## src/rtl/pipeline_controller_if.sv

```systemverilog
// pipeline_controller_if: hazard/bus handshake bundle between the pipeline and its controller
//   id_stall_request, ex_stall_request : stage hazard requests
//   mem_request, bus_ready             : MEM bus access handshake
//   exception_valid, exception_handler_address : exception redirect request
//   stall[5:0], flush, new_pc, bus_timeout, stall_cycle_count : controller responses
//   master : pipeline side (drives requests); slave : controller side
interface pipeline_controller_if;
    logic        id_stall_request;
    logic        ex_stall_request;
    logic        mem_request;
    logic        bus_ready;
    logic        exception_valid;
    logic [31:0] exception_handler_address;
    logic [5:0]  stall;
    logic        flush;
    logic [31:0] new_pc;
    logic        bus_timeout;
    logic [31:0] stall_cycle_count;

    modport master (
        output id_stall_request, ex_stall_request, mem_request, bus_ready,
               exception_valid, exception_handler_address,
        input  stall, flush, new_pc, bus_timeout, stall_cycle_count
    );

    modport slave (
        input  id_stall_request, ex_stall_request, mem_request, bus_ready,
               exception_valid, exception_handler_address,
        output stall, flush, new_pc, bus_timeout, stall_cycle_count
    );
endinterface

```

## src/rtl/pipeline_controller.sv

```systemverilog
// pipeline_controller: per-stage stall generation, bus-timeout abort FSM and flush/redirect control
//   clock : rising-edge clock
//   reset : synchronous, active-high
//   ctrl  : pipeline_controller_if.slave (hazard requests in; stall, flush, new_pc,
//           bus_timeout, stall_cycle_count out)
module pipeline_controller #(
    parameter int unsigned BUS_TIMEOUT_CYCLES = 256,
    parameter logic [31:0] BUS_ERROR_VECTOR   = 32'h0000_0180
) (
    input logic                  clock,
    input logic                  reset,
    pipeline_controller_if.slave ctrl
);
    typedef enum logic [1:0] {IDLE, WAIT, ABORT} state_t;

    localparam logic [15:0] LAST_WAIT = 16'(BUS_TIMEOUT_CYCLES - 1);

    state_t      state;
    state_t      eff_state;
    logic [15:0] wait_count;
    logic        mem_stall;
    logic        bus_done;
    logic        enter_abort;
    logic        take_exception;
    logic [5:0]  stall_raw;

    // While reset is held the register may still hold a stale state, so the
    // combinational stall view treats it as IDLE.
    assign eff_state = reset ? IDLE : state;
    assign mem_stall = ctrl.mem_request & ~ctrl.bus_ready & (eff_state != ABORT);
    assign bus_done  = ctrl.bus_ready | ~ctrl.mem_request;

    assign enter_abort    = (state == WAIT) & ~bus_done & (wait_count == LAST_WAIT);
    assign take_exception = ctrl.exception_valid & ~ctrl.flush;

    // Each hazard holds its own stage and everything upstream; WB is never held
    // so the latch below the lowest held stage always takes a bubble.
    assign stall_raw = ({6{ctrl.id_stall_request}} & 6'b000111)
                     | ({6{ctrl.ex_stall_request}} & 6'b001111)
                     | ({6{mem_stall}}             & 6'b011111);
    assign ctrl.stall = ctrl.flush ? 6'b000000 : stall_raw;

    always_ff @(posedge clock) begin
        if (reset) begin
            state                  <= IDLE;
            wait_count             <= 16'd0;
            ctrl.flush             <= 1'b0;
            ctrl.bus_timeout       <= 1'b0;
            ctrl.new_pc            <= 32'd0;
            ctrl.stall_cycle_count <= 32'd0;
        end else begin
            case (state)
                IDLE: begin
                    if (ctrl.mem_request & ~ctrl.bus_ready) begin
                        state      <= WAIT;
                        wait_count <= 16'd1;
                    end
                end
                WAIT: begin
                    if (bus_done) begin
                        state      <= IDLE;
                        wait_count <= 16'd0;
                    end else if (wait_count == LAST_WAIT) begin
                        state <= ABORT;
                    end else begin
                        wait_count <= wait_count + 16'd1;
                    end
                end
                default: begin
                    state      <= IDLE;
                    wait_count <= 16'd0;
                end
            endcase
            // A bus abort takes priority over a coincident exception.
            ctrl.flush       <= enter_abort | take_exception;
            ctrl.bus_timeout <= enter_abort;
            if (enter_abort)
                ctrl.new_pc <= BUS_ERROR_VECTOR;
            else if (take_exception)
                ctrl.new_pc <= ctrl.exception_handler_address;
            if (ctrl.stall[0] && ctrl.stall_cycle_count != 32'hFFFF_FFFF)
                ctrl.stall_cycle_count <= ctrl.stall_cycle_count + 32'd1;
        end
    end
endmodule

```

## src/flat_wrapper.sv

```systemverilog
// flat-port wrapper written by rule: the top's interface ports become plain ports
module pipeline_controller_flat 
#(
    parameter int unsigned BUS_TIMEOUT_CYCLES = 256,
    parameter logic [31:0] BUS_ERROR_VECTOR   = 32'h0000_0180
)
  (clock, reset, ctrl_id_stall_request, ctrl_ex_stall_request, ctrl_mem_request, ctrl_bus_ready, ctrl_exception_valid, ctrl_exception_handler_address, ctrl_stall, ctrl_flush, ctrl_new_pc, ctrl_bus_timeout, ctrl_stall_cycle_count);
  pipeline_controller_if ctrl_i ();
  input logic clock;
  input logic reset;
  input wire logic [$bits(ctrl_i.id_stall_request)-1:0] ctrl_id_stall_request;
  input wire logic [$bits(ctrl_i.ex_stall_request)-1:0] ctrl_ex_stall_request;
  input wire logic [$bits(ctrl_i.mem_request)-1:0] ctrl_mem_request;
  input wire logic [$bits(ctrl_i.bus_ready)-1:0] ctrl_bus_ready;
  input wire logic [$bits(ctrl_i.exception_valid)-1:0] ctrl_exception_valid;
  input wire logic [$bits(ctrl_i.exception_handler_address)-1:0] ctrl_exception_handler_address;
  output wire logic [$bits(ctrl_i.stall)-1:0] ctrl_stall;
  output wire logic [$bits(ctrl_i.flush)-1:0] ctrl_flush;
  output wire logic [$bits(ctrl_i.new_pc)-1:0] ctrl_new_pc;
  output wire logic [$bits(ctrl_i.bus_timeout)-1:0] ctrl_bus_timeout;
  output wire logic [$bits(ctrl_i.stall_cycle_count)-1:0] ctrl_stall_cycle_count;
  assign ctrl_i.id_stall_request = ctrl_id_stall_request;
  assign ctrl_i.ex_stall_request = ctrl_ex_stall_request;
  assign ctrl_i.mem_request = ctrl_mem_request;
  assign ctrl_i.bus_ready = ctrl_bus_ready;
  assign ctrl_i.exception_valid = ctrl_exception_valid;
  assign ctrl_i.exception_handler_address = ctrl_exception_handler_address;
  assign ctrl_stall = ctrl_i.stall;
  assign ctrl_flush = ctrl_i.flush;
  assign ctrl_new_pc = ctrl_i.new_pc;
  assign ctrl_bus_timeout = ctrl_i.bus_timeout;
  assign ctrl_stall_cycle_count = ctrl_i.stall_cycle_count;
  pipeline_controller #(.BUS_TIMEOUT_CYCLES(BUS_TIMEOUT_CYCLES), .BUS_ERROR_VECTOR(BUS_ERROR_VECTOR)) u_core (.clock(clock), .reset(reset), .ctrl(ctrl_i));
endmodule
```

## config.mk

```make
export PLATFORM = asap7
export DESIGN_NAME = pipeline_controller_flat
export DESIGN_NICKNAME = d
export VERILOG_FILES = /design/src/rtl/pipeline_controller_if.sv /design/src/rtl/pipeline_controller.sv /design/src/flat_wrapper.sv
export SDC_FILE = /design/constraint.sdc
export NUM_CORES = 1
export LEC_CHECK = 0
export BUFFER_PORTS_ARGS = -buffer_cell BUFx2_ASAP7_75t_R
export CORE_AREA = 0.5 0.5 12.5 12.7
export CORNER = BC
export DETAILED_ROUTE_END_ITERATION = 6
export DIE_AREA = 0 0 13 13.2
export GPL_ROUTABILITY_DRIVEN = 0
export PLACE_DENSITY = 0.78
export SETUP_SLACK_MARGIN = 15.0
export SKIP_LAST_GASP = 1
export SLEW_MARGIN = 5
export SYNTH_ARGS = -nofsm -noshare
export SYNTH_HDL_FRONTEND = slang
export SYNTH_SLANG_ARGS = --single-unit
export TNS_END_PERCENT = 1
```

## constraint.sdc

```tcl
# times in ps, capacitances in fF
create_clock -name clock -period 420 [get_ports clock]
set_input_delay 84 -clock clock [delete_from_list [all_inputs] [get_ports clock]]
set_output_delay 84 -clock clock [all_outputs]
set_load 1 [all_outputs]
```

==> Yosys cells after proc, flatten, opt, wreduce, memory -nomap -nowiden <==
Index checks and enable logic that the tools add are counted.
{ "totals": {"regBits": 84, "out_inout_bits": 72, "word_cells": 47} }
{ "classes": {"n_addsub": 2, "eq_ne": 7, "n_mux": 12, "n_bitwise": 13, "reduce_logical": 6} }
{ "ops": {"columns": ["op", "n"], "rows": [
  ["two-way mux 16 bit", 3],
  ["adder 32 x 1 -> 32 bit, second input constant", 1],
  ["!= test 32 bit, second input constant", 1],
  ["case mux 16 bit (2 select lines)", 1],
  ["two-way mux 9 bit", 2],
  ["adder 16 x 1 -> 16 bit, second input constant", 1],
  ["equality test 16 x 8 -> 1 bit, second input constant", 1],
  ["two-way mux 2 bit", 4],
  ["two-way mux 6 bit", 1],
  ["!= test 3 x 2 -> 1 bit, second input constant", 2],
  ["OR 6 x 5 -> 6 bit", 1],
  ["bitwise AND 1 bit", 5],
  ["NOT 1 bit", 4],
  ["OR 3 x 4 -> 4 bit", 1],
  ["case mux 2 bit (2 select lines)", 1],
  ["AND reduction 2 bit", 2],
  ["equality test 2 x 1 -> 1 bit, second input constant", 1],
  ["logical NOT 2 bit", 1],
  ["!= test 2 x 1 -> 1 bit, second input constant", 1],
  ["!= test 2 bit, second input constant", 1],
  ["OR 1 bit", 2],
  ["nonzero test 2 bit", 1],
  ["OR reduction 2 bit", 1],
  ["logical AND 1 bit", 1]
]} }

==> Depth between registers and ports, before layout <==
{ "depth": {"ltp_word": 6, "mapped_depth": 7, "ltp_nobuf": 6} }

==> Worst setup path before layout <==
Ideal clock, no wire load.
{ "synth_path": {"kind": "input to output", "startpoint": "input port ctrl_bus_ready", "endpoint": "output port ctrl_stall[1]", "t_arrival_ps": 189.2, "t_required_ps": 336.0, "path_slack_ps": 146.8, "cell_stages": 6, "n_path_buf": 2, "cell_sequence": "INVx1 > AND3x1 > AOI21x1 > INVx1 > BUFx2 > BUFx2"} }
{ "synth_between": {"elab_chain_cells": 5} }
{ "synth_rtl": {"columns": ["item", "line", "source"], "rows": [
  ["start, declared", "flat_wrapper.sv:14", "input wire logic [$bits(ctrl_i.bus_ready)-1:0] ctrl_bus_ready;"],
  ["NOT 1 bit", "pipeline_controller.sv:30", "assign mem_stall = ctrl.mem_request & ~ctrl.bus_ready & (eff_state != ABORT);"],
  ["bitwise AND 1 bit (2 in series)", "pipeline_controller.sv:30", null],
  ["OR 6 x 5 -> 6 bit", "pipeline_controller.sv:40", "| ({6{mem_stall}} & 6'b011111);"],
  ["two-way mux 6 bit", "pipeline_controller.sv:41", "assign ctrl.stall = ctrl.flush ? 6'b000000 : stall_raw;"],
  ["end, declared", "flat_wrapper.sv:17", "output wire logic [$bits(ctrl_i.stall)-1:0] ctrl_stall;"]
]} }
Every way passes these cells.

==> Final worst setup path <==
{ "layout_path": {"startpoint": "register, netlist name u_core.ctrl.flush", "endpoint": "output port ctrl_stall[1]"} }
{ "layout_between": {"elab_chain_cells": 1} }
{ "layout_rtl": {"columns": ["item", "line"], "rows": [
  ["two-way mux 6 bit", "pipeline_controller.sv:41"]
]} }
Every way passes these cells.

==> run_results.csv <==
group,metric,value,unit
run_status,status,"completed",
sta,final_hold_viol_count,0,
synthesis,syn_area,62.0,sq um
setup_path,critical-path-max-stage-delay,61,ps
clocking,cts_resized,0,
sta,setup_ws,108,ps
setup_path,cp_cell_sequence,"AND3x1 > AOI21x1 > INVx1 > BUFx2",
clocking,cts.path.max_buffers,2,
synthesis,yosys_warnings,1,
clocking,cts-root-buf,"BUFx4",
sta,skew,4.02,ps
synthesis,avgSynthCellArea,0.128,sq um
flow_run,drv_cap,0,
placement,port_buffers,109,
sta,period_minus_slack,312,ps
setup_path,crit_buf_inv,2,
placement,dp_hpwl,885,microns
clocking,tritoncts,"built",
route,drt_iter0_drc,64,
setup_path,required,336,ps
sta,fmax,3210,MHz
power,power.leakage,43.6,nW
cells_and_area,area_growth,18.5,%
synthesis,synthDistinctLibCells,36,
route,detail_route.first_pass.iterations,4,
cells_and_area,n_fill_cell,693,
power,finalPower,0.681,mW
power,powerDensity,9270,nW/um^2
sta,tns,0,ps
synthesis,ys_ff_latch,84,
global_route,overflow,0,
sta,max-slew-margin-rel,0.384,
setup_path,crit_type,"reg -> out",
clocking,postCtsHoldBufs,0,
synthesis,netlist_instances,486,
route,wl_per_cell,1.82,microns
cells_and_area,drive_above_1_share,0.387,
sta,slew_violations,0,
floorplanning,dieArea,172,sq um
synthesis,synth_comb_area_leader,"simple AND/OR/NAND/NOR gates",
synthesis,synth_xor_area_frac,0,
clocking,clk_latency,50,ps
sta,rsz0062_at_grt,"false",
sta,post-route-period-util,0.742,
global_route,grt_max_degree,64,
cells_and_area,layout_common_cells,"109 x BUFx2, 87 x INVx1, 84 x DFFHQNx1, 37 x OA211x2, 32 x NAND2x1",
global_route,track_usage,0.0882,
synthesis,synthSimpleGateAreaFrac,0.267,
route,vias,4733,
floorplanning,core,145,sq um
synthesis,synth_top_cell_by_area,"DFFHQNx1",
clocking,cts_setup_buffers,0,
floorplanning,die_w,13,microns
synthesis,synth_area_leaders,"DFFHQNx1 40%, OA211x2 7.0%, INVx1 6.1%, NAND2x1 4.7%, AO31x2 3.4%",
global_route,grt_pass1_vias,4568,
sta,tightest_slew,197,ps
synthesis,synth_compound_area_frac,0.238,
cells_and_area,multi_input_area,31.4,sq um
placement,place_ws,90.6,ps
global_route,grt_pass1_wl,2000,microns
cells_and_area,fin_nets,621,
route,ant_nets,0,
route,routed_wl,1230,microns
route,viasPerCell,6.99,
synthesis,syn_nets,525,
clocking,h-tree-depth,3,
setup_path,arrival,228,ps
route,drc_errors,0,
cells_and_area,final_common_cell,"BUFx2",
floorplanning,ioPinCount,111,
setup_path,cp_top_family,"buffers and inverters",
setup_path,slowest_stage,"DFFHQNx1",
synthesis,synth_top_area_frac,0.395,
cells_and_area,antenna_cells,0,
cells_and_area,seqCellArea,24.5,sq um
setup_path,worst_setup_path_start_kind,"flop",
setup_path,path_max_fanout,17,
worst_hold_path,hold_class,"reg -> reg",
setup_path,cp-end-kind,"output pin",
power,ir_worst_vdd,2.60,mV
synthesis,synth_fa_ha_area_frac,0,
sta,setup_viol,0,
clocking,path_clk_slew,21,ps
floorplanning,die_h,13.2,microns
floorplanning,rows,45,
clocking,clock_sinks,84,
synthesis,synth-seq-area-share,0.395,
floorplanning,start_util,0.427,
clocking,numCtsBuffers,9,
==> layout make-up <==
| cell class | count | area share |
|---|---|---|
| clock buffer | 15 | 0.0355 |
| multi-input combinational | 285 | 0.427 |
| tie | 1 | 0.000596 |
| timing repair buffer | 114 | 0.114 |
| tap | 90 | 0.0357 |
| sequential | 84 | 0.334 |
| clock inverter | 1 | 0.00159 |
| inverter | 87 | 0.0518 |
==> path summary, 6_finish.rpt <==
path,start,depth (start not counted),slack (ps),end
worst max-delay path,u_core.ctrl.flush,4,108,ctrl_stall[1]
worst min-delay path,u_core.ctrl.stall_cycle_count[31],1,38,u_core.ctrl.stall_cycle_count[31]
worst max register to register,u_core.wait_count[0],5,145,u_core.ctrl.new_pc[25]
worst min register to register,u_core.ctrl.stall_cycle_count[31],1,38,u_core.ctrl.stall_cycle_count[31]
==> sequential cells by signal, indices dropped and copies added (netlist names) <==
name	count
u_core.wait_count	16
u_core.ctrl.stall_cycle_count	32
u_core.state	2
u_core.ctrl.new_pc	32
u_core.ctrl.flush	1
u_core.ctrl.bus_timeout	1
==> per-stage QoR <==
stage,util,instance area [sq um],hold WS (ps),std cells
global route,0.506,73.4,39.5,677
detailed placement,0.488,70.7,38.1,661
global placement,0.488,70.7,37.9,661
CTS,0.506,73.4,38.2,677
floorplan,-,62.0,36.3,486
finish,0.506,73.4,38.2,677
==> power by group <==
part | switching, mW | internal [mW] | total [mW]
Sequential | 0.00896 | 0.312 | 0.321
Combinational | 0.0387 | 0.0397 | 0.0784
Clock | 0.111 | 0.170 | 0.281
==> logic make-up (layout without fill, tap and decap cells) <==
logic type | Yosys count | after routing
and+or+nand+nor | 172 | 172
buffers and inverters | 116 | 217
AOI/OAI and AO/OA | 113 | 113
DFF | 84 | 84
other | 1 | 1
==> synthesized netlist by cell type, drive strengths merged <==
library cell	instances
OA21	16
TIELO	1
BUF	29
NAND3	2
OAI22	1
OR4	18
OA211	37
AND5	7
AO32	3
OR5	11
NOR3	3
INV	87
OR2	9
AO31	9
AOI21	6
AO221	1
OA31	4
AO21	18
OAI21	6
AOI211	8
AND4	10
AND3	21
OR3	22
AND2	14
DFFHQN	84
NOR2	22
AOI221	4
NAND2	33
==> metal layers <==
layer / up-vias / routed length (microns) / track usage / part of all wire
M7: - / 0 / 0 / 0
M6: 2 / 0 / 0 / 0
M5: 2 / 39 / 0.0269 / 0.032
M4: 70 / 147 / 0.0340 / 0.12
M3: 320 / 589 / 0.175 / 0.48
M2: 2458 / 456 / 0.194 / 0.37
M1: 1881 / - / - / -
No activity file was read; power rests on OpenSTA's default activity.
